File: src/rtl/instr_fetch_unit_if.sv
// Instruction-memory read port between the fetch unit (master) and the memory (slave).
// rdata answers a request MEM_LAT cycles after it was issued.
interface instr_fetch_unit_if;
    logic        req;
    logic [31:0] addr;
    logic [31:0] rdata;

    modport master (output req, output addr, input rdata);
    modport slave  (input req, input addr, output rdata);
endinterface

File: src/rtl/instr_fetch_unit.sv
// Fetch unit: issues one imem read per cycle, tags each in-flight read with its pc,
// squashes wrong-path reads on branch, and stops fetching on the halt word.
module instr_fetch_unit #(
    parameter int unsigned MEM_LAT   = 2,
    parameter logic [31:0] HALT_WORD = 32'hFFFF_FFFF
) (
    input  logic               clk,
    input  logic               rst,
    input  logic [31:0]        pc,
    input  logic [2:0]         branch,
    output logic [31:0]        pc_4,
    output logic               readIn,
    instr_fetch_unit_if.master imem,
    output logic               instr_valid,
    output logic [31:0]        instr,
    output logic [31:0]        instr_pc,
    output logic               halted,
    output logic [31:0]        instr_count
);
    logic [MEM_LAT-1:0] tag_v_q, tag_v_d;
    logic [31:0]        tag_pc_q [MEM_LAT];
    logic               halted_q, valid_q;
    logic [31:0]        instr_q, instr_pc_q, count_q;
    logic               squash, tail_v, halt_hit, deliver;
    logic [31:0]        tail_pc;

    assign pc_4      = pc + 32'd4;
    assign imem.req  = ~halted_q & ~rst;
    assign imem.addr = {pc[31:2], 2'b00};

    assign tail_v  = tag_v_q[MEM_LAT-1];
    assign tail_pc = tag_pc_q[MEM_LAT-1];
    // A branch outranks a halt word sitting at the tail: that word is wrong-path.
    assign squash   = (branch != 3'd0) & ~halted_q;
    assign halt_hit = tail_v & ~squash & (imem.rdata == HALT_WORD);
    assign deliver  = tail_v & ~squash & (imem.rdata != HALT_WORD);

    always_comb begin
        tag_v_d = '0;
        if (!squash && !halt_hit) begin
            tag_v_d[0] = imem.req;
            for (int unsigned i = 1; i < MEM_LAT; i++) begin
                tag_v_d[i] = tag_v_q[i-1];
            end
        end
    end

    always_ff @(posedge clk) begin
        if (rst) begin
            tag_v_q    <= '0;
            halted_q   <= 1'b0;
            valid_q    <= 1'b0;
            instr_q    <= '0;
            instr_pc_q <= '0;
            count_q    <= '0;
        end else begin
            tag_v_q <= tag_v_d;
            valid_q <= deliver;
            if (halt_hit) begin
                halted_q <= 1'b1;
            end
            if (deliver) begin
                instr_q    <= imem.rdata;
                instr_pc_q <= tail_pc;
                count_q    <= count_q + 32'd1;
            end
        end
    end

    // Tag addresses carry no meaning without their valid bit, so they skip reset.
    always_ff @(posedge clk) begin
        tag_pc_q[0] <= imem.addr;
        for (int unsigned i = 1; i < MEM_LAT; i++) begin
            tag_pc_q[i] <= tag_pc_q[i-1];
        end
    end

    assign readIn      = ~halted_q;
    assign halted      = halted_q;
    assign instr_valid = valid_q;
    assign instr       = instr_q;
    assign instr_pc    = instr_pc_q;
    assign instr_count = count_q;
endmodule

File: src/flat_wrapper.sv
// flat-port wrapper written by rule: the top's interface ports become plain ports
module instr_fetch_unit_flat 
#(
    parameter int unsigned MEM_LAT   = 2,
    parameter logic [31:0] HALT_WORD = 32'hFFFF_FFFF
)
  (clk, rst, pc, branch, pc_4, readIn, instr_valid, instr, instr_pc, halted, instr_count, imem_req, imem_addr, imem_rdata);
  instr_fetch_unit_if imem_i ();
  input  logic clk;
  input  logic rst;
  input  logic [31:0] pc;
  input  logic [2:0] branch;
  output logic [31:0] pc_4;
  output logic readIn;
  output logic instr_valid;
  output logic [31:0] instr;
  output logic [31:0] instr_pc;
  output logic halted;
  output logic [31:0] instr_count;
  output wire logic [$bits(imem_i.req)-1:0] imem_req;
  output wire logic [$bits(imem_i.addr)-1:0] imem_addr;
  input wire logic [$bits(imem_i.rdata)-1:0] imem_rdata;
  assign imem_req = imem_i.req;
  assign imem_addr = imem_i.addr;
  assign imem_i.rdata = imem_rdata;
  instr_fetch_unit #(.MEM_LAT(MEM_LAT), .HALT_WORD(HALT_WORD)) u_core (.clk(clk), .rst(rst), .pc(pc), .branch(branch), .pc_4(pc_4), .readIn(readIn), .imem(imem_i), .instr_valid(instr_valid), .instr(instr), .instr_pc(instr_pc), .halted(halted), .instr_count(instr_count));
endmodule
File: config.mk
export PLATFORM = asap7
export DESIGN_NAME = instr_fetch_unit_flat
export DESIGN_NICKNAME = d
export VERILOG_FILES = /design/src/rtl/instr_fetch_unit_if.sv /design/src/rtl/instr_fetch_unit.sv /design/src/flat_wrapper.sv
export SDC_FILE = /design/constraint.sdc
export NUM_CORES = 1
export LEC_CHECK = 0
export BUFFER_PORTS_ARGS = -buffer_cell BUFx4_ASAP7_75t_R
export CAP_MARGIN = 20
export CORE_ASPECT_RATIO = 1.2
export CORE_UTILIZATION = 46
export CORNER = BC
export CTS_BUF_LIST = BUFx2_ASAP7_75t_R BUFx4_ASAP7_75t_R BUFx8_ASAP7_75t_R
export CTS_CLUSTER_SIZE = 8
export DETAILED_ROUTE_END_ITERATION = 10
export PLACE_DENSITY = 0.74
export SYNTH_ARGS = -nofsm -noshare
export SYNTH_HDL_FRONTEND = slang
export SYNTH_SLANG_ARGS = --single-unit
File: constraint.sdc
# times in ps, capacitances in fF
create_clock -name clk -period 306 [get_ports clk]
set_clock_uncertainty 5 [all_clocks]
set_input_delay 15.3 -clock clk [delete_from_list [all_inputs] [get_ports clk]]
set_output_delay 15.3 -clock clk [all_outputs]
set_load 2 [all_outputs]
==> out/metrics.yaml, run 1 <==
status: "complete, no violations"
whs_path_depth: 4
finalCriticalPeriod_ps: 293
synth_comb_area_leader: "simple AND/OR/NAND/NOR gates"
routed-via-count: 7080
drc_errors: 0
critPathTopFamily: "simple AND/OR/NAND/NOR gates"
timing.rr.start: "u_core.instr_count[3]"
die_height_um: 17.5
clk_path_buf_depth: 2
cts_sinks: 158
crit_type: "input pin to output pin"
syn-cell-area_um2: 91.7
crit_path_max_fanout: 5
yosys.area.top_type: "DFFHQNx1"
grt_busiest_layer: "M3"
period_share_pct: 95.9
initial_core_util_pct: 47.2
m3_usage_pct: 20.1
finalMaxSlewViolations: 0
synth-simple-area-share_pct: 18.4
avgSynthCellArea_um2: 0.136
fillers: 853
die_x_um: 14.9
rsz0062_at_grt: "false"
dpl_worst_slack_ps: 33.5
synth-seq-cells: 158
r2r_cells: 7
vdd_ir_drop_max_mv: 4.63
routed_wl_mm: 2.10
viasPerCell: 6.18
crit_arrival_ps: 273
postCtsSetupRepairBufs: 0
drive_gt1_share_pct: 55.1
cp-end-kind: "output pin"
cp_common_cell: "BUFx2"
power.leakage_nw: 87.8
dr.pass1.iters: 4
cts_buffers: 17
grt_pass1_wl_mm: 3.33
place_area_um2: 114
cts_tree: "built"
clk_latency_ps: 59
synth-xor-area-share_pct: 5.94
worst_pin_slew_ps: 115
ant_nets: 0
hold_buffers: 158
n_antenna_cell: 0
grt_max_degree: 68
cp.depth: 11
route.detailed.wl_per_inst_um: 1.83
crit_chain: "BUFx2 > BUFx2 > BUFx2 > BUFx4 > AND5x1 > AND5x1 > AND3x1 > AND2x2 > AND4x1 > XOR2x2 > BUFx4"
setup_viol: 0
reg2reg_slack_ps: 33
io_pins: 233
worst_hold_path_type: "input pin to flop"
final_cell_area_um2: 130
fin_ws_ps: 12.6
relSlewSlack_pct: 64.0
synth_top_area_share_pct: 50.2
crit_path_top_delay_cell: "AND5x1"
min_from: "imem_rdata[19]"
dp_hpwl_mm: 1.36
first_global_vias: 6861
hold_violations: 0
worstPathRequired_ps: 286
grt_overflow: 0
cp_num_buf_inv: 5
cts_htree_levels: 4
ys_top_cells_by_area: "DFFHQNx1 50%, OA211x2 9.3%, INVx1 6.4%"
drtIter0Drc: 152
yosys.area_share.adder_pct: 0
timing.setup.tns_ps: 0
place.gp.congestion: 0.568
grtUsagem4_pct: 5.63
synthToLayoutAreaGrowth_pct: 41.9
cts_resized: 0
cpPeakStageDelay_ps: 44
ys_seq_area_share_pct: 50.2
core_area_um2: 194
max_cap_viol_count: 0
power.density_mw_per_mm2: 12100
synth_compound_area_share_pct: 13.5
min_to: "u_core.instr[19]"
syn_inst: 677
num_rows: 56
yosys.cell_types.count: 32
r2r-end: "u_core.instr_count[22]"
portBuffers: 224
gr-usage-m2_pct: 19.2
cts-root-buf: "BUFx4"
fmax_mhz: 3410
fin_nets: 1090
critPathLaunchType: "input pin"
path_clk_slew_ps: 16
grt.total_usage_pct: 9.82
yosysWarnings: 1
die-area_um2: 260
[Yosys cell counts]
library cell	count
TIELOx1	1
BUFx12f	1
OR4x1	5
XNOR2x2	11
AOI211x1	3
OR5x1	3
OR2x4	1
OR3x4	2
AND3x2	1
OA211x2	73
OR3x1	43
NOR3x1	1
AOI221x1	1
AOI21x1	3
AND3x1	22
NAND2x1	37
DFFHQNx1	158
OA21x2	6
OR2x2	6
XOR2x2	23
BUFx2	66
OR2x6	1
OA31x2	1
AND5x1	11
INVx1	134
OAI21x1	11
AO31x2	1
NOR2x1	5
AO21x1	5
AND2x2	17
AND4x1	19
OR4x2	5
[flip-flops by register name (all words and copies together), names as in the netlist]
| signal | flops |
|---|---|
| u_core.halted | 1 |
| u_core.instr | 32 |
| u_core.instr_count | 32 |
| u_core.instr_pc | 30 |
| u_core.instr_valid | 1 |
| u_core.tag_pc_q | 60 |
| u_core.tag_v_q | 2 |
[stage by stage]
step,instances,power (mW),hold WS (ps),util (%)
after global routing,1145,1.61,0.645,67.0
final,1145,1.57,3.84,67.0
after floorplan,680,0.860,1.10,-
after global placement,956,0.927,19.0,58.5
after detailed placement,956,0.928,19.1,58.5
after CTS,1145,1.58,2.38,67.0
[per-layer routing]
layer  part of all wire [%]  wire length [um]
M6                        0                 0
M3                       48              1020
M2                       36               745
M4                       12               248
M5                      4.1                87
M7                        0                 0
[area by class of cell]
cell class / instances / area [um^2] / share of cell area [%]
multi-input cells: 317 / 34.7 / 26.7
tie cells: 4 / 0.175 / 0.134
clock buffers: 17 / 2.90 / 2.23
inverters: 134 / 5.86 / 4.50
flip-flops and latches: 158 / 46.1 / 35.4
repair buffers: 389 / 35.0 / 26.9
clock inverters: 14 / 2.17 / 1.67
well taps: 112 / 3.27 / 2.51
[layout by cell type, fill, tap and decap left out, types with 5 or more instances in the layout]
master,instances
OAI21x1,11
BUFx4,225
DFFHQNx1,158
AND5x1,11
INVx1,134
OR2x2,6
OR3x1,43
AND4x1,19
OR4x2,5
XOR2x2,23
AND3x1,22
AO21x1,5
BUFx2,158
XNOR2x2,11
OR4x1,5
OA21x2,6
BUFx3,7
OA211x2,73
AND2x2,17
BUFx8,16
NAND2x1,37
[worst reg2reg max path: cells and delay by family, from the launching register on]
| family | cells | stage delay [ps] |
|---|---|---|
| simple gates | 5 | 187 |
| flops | 1 | 47 |
| buf+inv | 1 | 17 |
| compound gates | 1 | 16 |
[logic make-up after synthesis]
logic type,after synthesis
other cells,1
simple gates,179
compound gates,104
buf+inv,201
flops,158
xor+xnor,34
[power by group]
part	switching (mW)	internal, mW
Clock	0.338	0.284
Combinational	0.0626	0.101
Sequential	0.00558	0.780
[worst max-delay path by stage]
stage	from	to	slack [ps]
after detailed placement	u_core.instr_count[3]	u_core.instr_count[29]	34
after global placement	u_core.instr_count[3]	u_core.instr_count[29]	37
final	pc[5]	pc_4[31]	13
after floorplan	u_core.instr_count[3]	u_core.instr_count[29]	45
after CTS	pc[5]	pc_4[31]	18
after global routing	pc[2]	pc_4[31]	7
Note: power is estimated with default switching activity, not from simulation.
==> run 2, diff against run 1 <==
--- a/config.mk
+++ b/config.mk
@@ -13,7 +13,7 @@
 export CTS_BUF_LIST = BUFx2_ASAP7_75t_R BUFx4_ASAP7_75t_R BUFx8_ASAP7_75t_R
 export CTS_CLUSTER_SIZE = 8
 export DETAILED_ROUTE_END_ITERATION = 10
-export PLACE_DENSITY = 0.74
+export PLACE_DENSITY = 0.82
 export SYNTH_ARGS = -nofsm -noshare
 export SYNTH_HDL_FRONTEND = slang
 export SYNTH_SLANG_ARGS = --single-unit
==> constraint.sdc (replaced) <==
# times in ps, capacitances in fF
create_clock -name clk -period 272 [get_ports clk]
set_clock_uncertainty 5 [all_clocks]
set_input_delay 13.6 -clock clk [delete_from_list [all_inputs] [get_ports clk]]
set_output_delay 13.6 -clock clk [all_outputs]
set_load 2 [all_outputs]
==> out/metrics.yaml, run 2 (same netlist as run 1, synthesis figures left out) <==
die-area_um2: 260  # unchanged
place_area_um2: 114  # +0.64%
grt_overflow: 0  # unchanged
cts_buffers: 17  # unchanged
drive_gt1_share_pct: 55.9  # +0.86 points
r2r_cells: 7  # unchanged
place.gp.congestion: 0.556  # -2.1%
postCtsSetupRepairBufs: 0  # unchanged
crit_arrival_ps: 249  # -24 ps
critPathLaunchType: "input pin"
portBuffers: 224  # unchanged
cp-end-kind: "output pin"
rsz0062_at_grt: "false"
pwr-share-clk_pct: 39.6  # about the same
clk_path_buf_depth: 2  # unchanged
initial_core_util_pct: 47.2  # unchanged
grt_pass1_wl_mm: 3.38  # +1.6%
r2r-end: "u_core.instr_count[22]"
layout_commonest_cell: "BUFx4"
worst_hold_path_type: "input pin to flop"
finalCriticalPeriod_ps: 267
crit_path_top_delay_cell: "AND5x2"
ant_nets: 0  # unchanged
cp-endpoint: "pc_4[31]"
drtIter0Drc: 203  # +34%
routed_wl_mm: 2.17  # +3.5%
grt_max_degree: 62  # -8.8%
io_pins: 233  # unchanged
pwr-share-seq_pct: 49.8  # -0.2 points
power.density_mw_per_mm2: 13500  # +11%
final_cell_area_um2: 132  # +1.4%
final_cell_mix: "225 x BUFx4, 168 x BUFx2, 158 x DFFHQNx1, 134 x INVx1, 73 x OA211x2"
dr.pass1.iters: 4  # unchanged
internal_power_mw: 1.31  # +13%
first_global_vias: 6943  # +1.2%
switching_share_pct: 26.1  # +0.20 points
regMostFlops: "u_core.tag_pc_q"
crit_type: "input pin to output pin"
power.leakage_nw: 89.4  # +1.8%
crit_path_max_fanout: 6  # +1
cpPeakStageDelay_ps: 36  # -8 ps
timing.setup.tns_ps: 0  # unchanged
synthToLayoutAreaGrowth_pct: 43.9
largest_reg_flops: 60  # unchanged
max_cap_viol_count: 0  # unchanged
routed-via-count: 7350  # +3.8%
p_sw_mw: 0.463  # +14%
worstSetupStartpoint: "pc[13]"
reg2reg_slack_ps: 9  # -24 ps
num_rows: 56  # unchanged
vdd_ir_drop_max_mv: 5.96  # +29%
hold_violations: 0  # unchanged
fin_nets: 1107  # +1.6%
setup_viol: 0  # unchanged
fmax_mhz: 3740
dp_hpwl_mm: 1.42  # +4.0%
relSlewSlack_pct: 64.5  # +0.53 points
cts_sinks: 158  # unchanged
worst_pin_slew_ps: 114  # -1.69 ps
finalMaxSlewViolations: 0  # unchanged
cts_htree_levels: 4  # unchanged
status: "complete, no violations"
grt.total_usage_pct: 10.0  # +0.19 points
clk_latency_ps: 59  # about the same
worstPathRequired_ps: 253  # -32 ps
cts_tree: "built"
path_clk_slew_ps: 16  # about the same
viasPerCell: 6.32  # +2.2%
dpl_worst_slack_ps: 12.8  # -20.8 ps
cp_common_cell: "BUFx2"
fin_ws_ps: 4.74  # -7.86 ps
crit_chain: "BUFx2 > BUFx2 > BUFx2 > BUFx4 > AND4x1 > AND5x2 > AND3x1 > AND2x2 > AND4x1 > XOR2x2 > BUFx4"
core_area_um2: 194  # unchanged
n_antenna_cell: 0  # unchanged
period_share_pct: 98.3
finalPower_mw: 1.78  # +13%
drc_errors: 0  # unchanged
timing.rr.start: "u_core.instr_count[1]"
route.detailed.wl_per_inst_um: 1.87  # +1.9%
cts-root-buf: "BUFx4"
die_height_um: 17.5  # unchanged
comb_power_share_pct: 10.6  # +0.2 points
die_x_um: 14.9  # unchanged
hold_slack_ps: 2.19  # -1.65 ps
==> run 2: cell count changes in the layout (fill, tap and decap cells not counted), sizes merged <==
cell	previous run	this run
BUF	406	423
CKINVDC	3	4
==> run 2: how the worst min path moves through the flow <==
stage / startpoint / endpoint / slack [ps] / cells past startpoint
5_1_grt: imem_rdata[8] / u_core.instr[8] / 0.1 / 4
2_1_floorplan: pc[10] / u_core.tag_pc_q[0][10] / -0.6 / 0
3_5_place_dp: pc[17] / u_core.tag_pc_q[0][17] / 17 / 1
6_report: imem_rdata[12] / u_core.instr[12] / 2 / 4
4_1_cts: imem_rdata[2] / u_core.instr[2] / 0.05 / 4
3_3_place_gp: pc[17] / u_core.tag_pc_q[0][17] / 17 / 1
==> run 2: critical path, delay by kind of cell <==
kind	cells	cell delay [ps]
AND/OR/NAND/NOR	5	133
XOR/XNOR	1	25
buffers and inverters	5	73
==> run 2: per-stage QoR <==
stage | util, % | cells
after floorplan | - | 680
after global placement | 58.8 | 963
after detailed placement | 58.8 | 963
after CTS | 67.6 | 1156
after global routing | 67.9 | 1163
final | 67.9 | 1163
==> run 2: repair_timing <==
action	CTS	global route
resized for setup	0	1
setup endpoints to repair	0	1
hold buffers	161	7
hold endpoints to repair	72	7
==> run 2: power by group through the flow <==
stage	Combinational (mW)	Clock, mW	Sequential [mW]
after floorplan	0.0560	0	0.912
after global placement	0.131	0	0.912
after detailed placement	0.132	0	0.912
after CTS	0.182	0.706	0.884
after global routing	0.194	0.734	0.883
final	0.188	0.704	0.884
==> run 2: layer usage <==
layer / wire length [um] / GRT usage (%)
M3: 1100 / 21.1
M7: 0 / 0
M4: 246 / 5.05
M5: 89 / 3.29
M6: 0 / 0
M2: 737 / 19.4
==> run 2: cell type report <==
type                       count  area (um^2)
fill                         785         62.3
sequential                   158         46.1
timing repair buffer         406         36.5
multi-input combinational    317         34.9
inverter                     134         5.86
tap                          112         3.27
clock buffer                  17         2.90
clock inverter                15         2.35
tie                            4        0.175
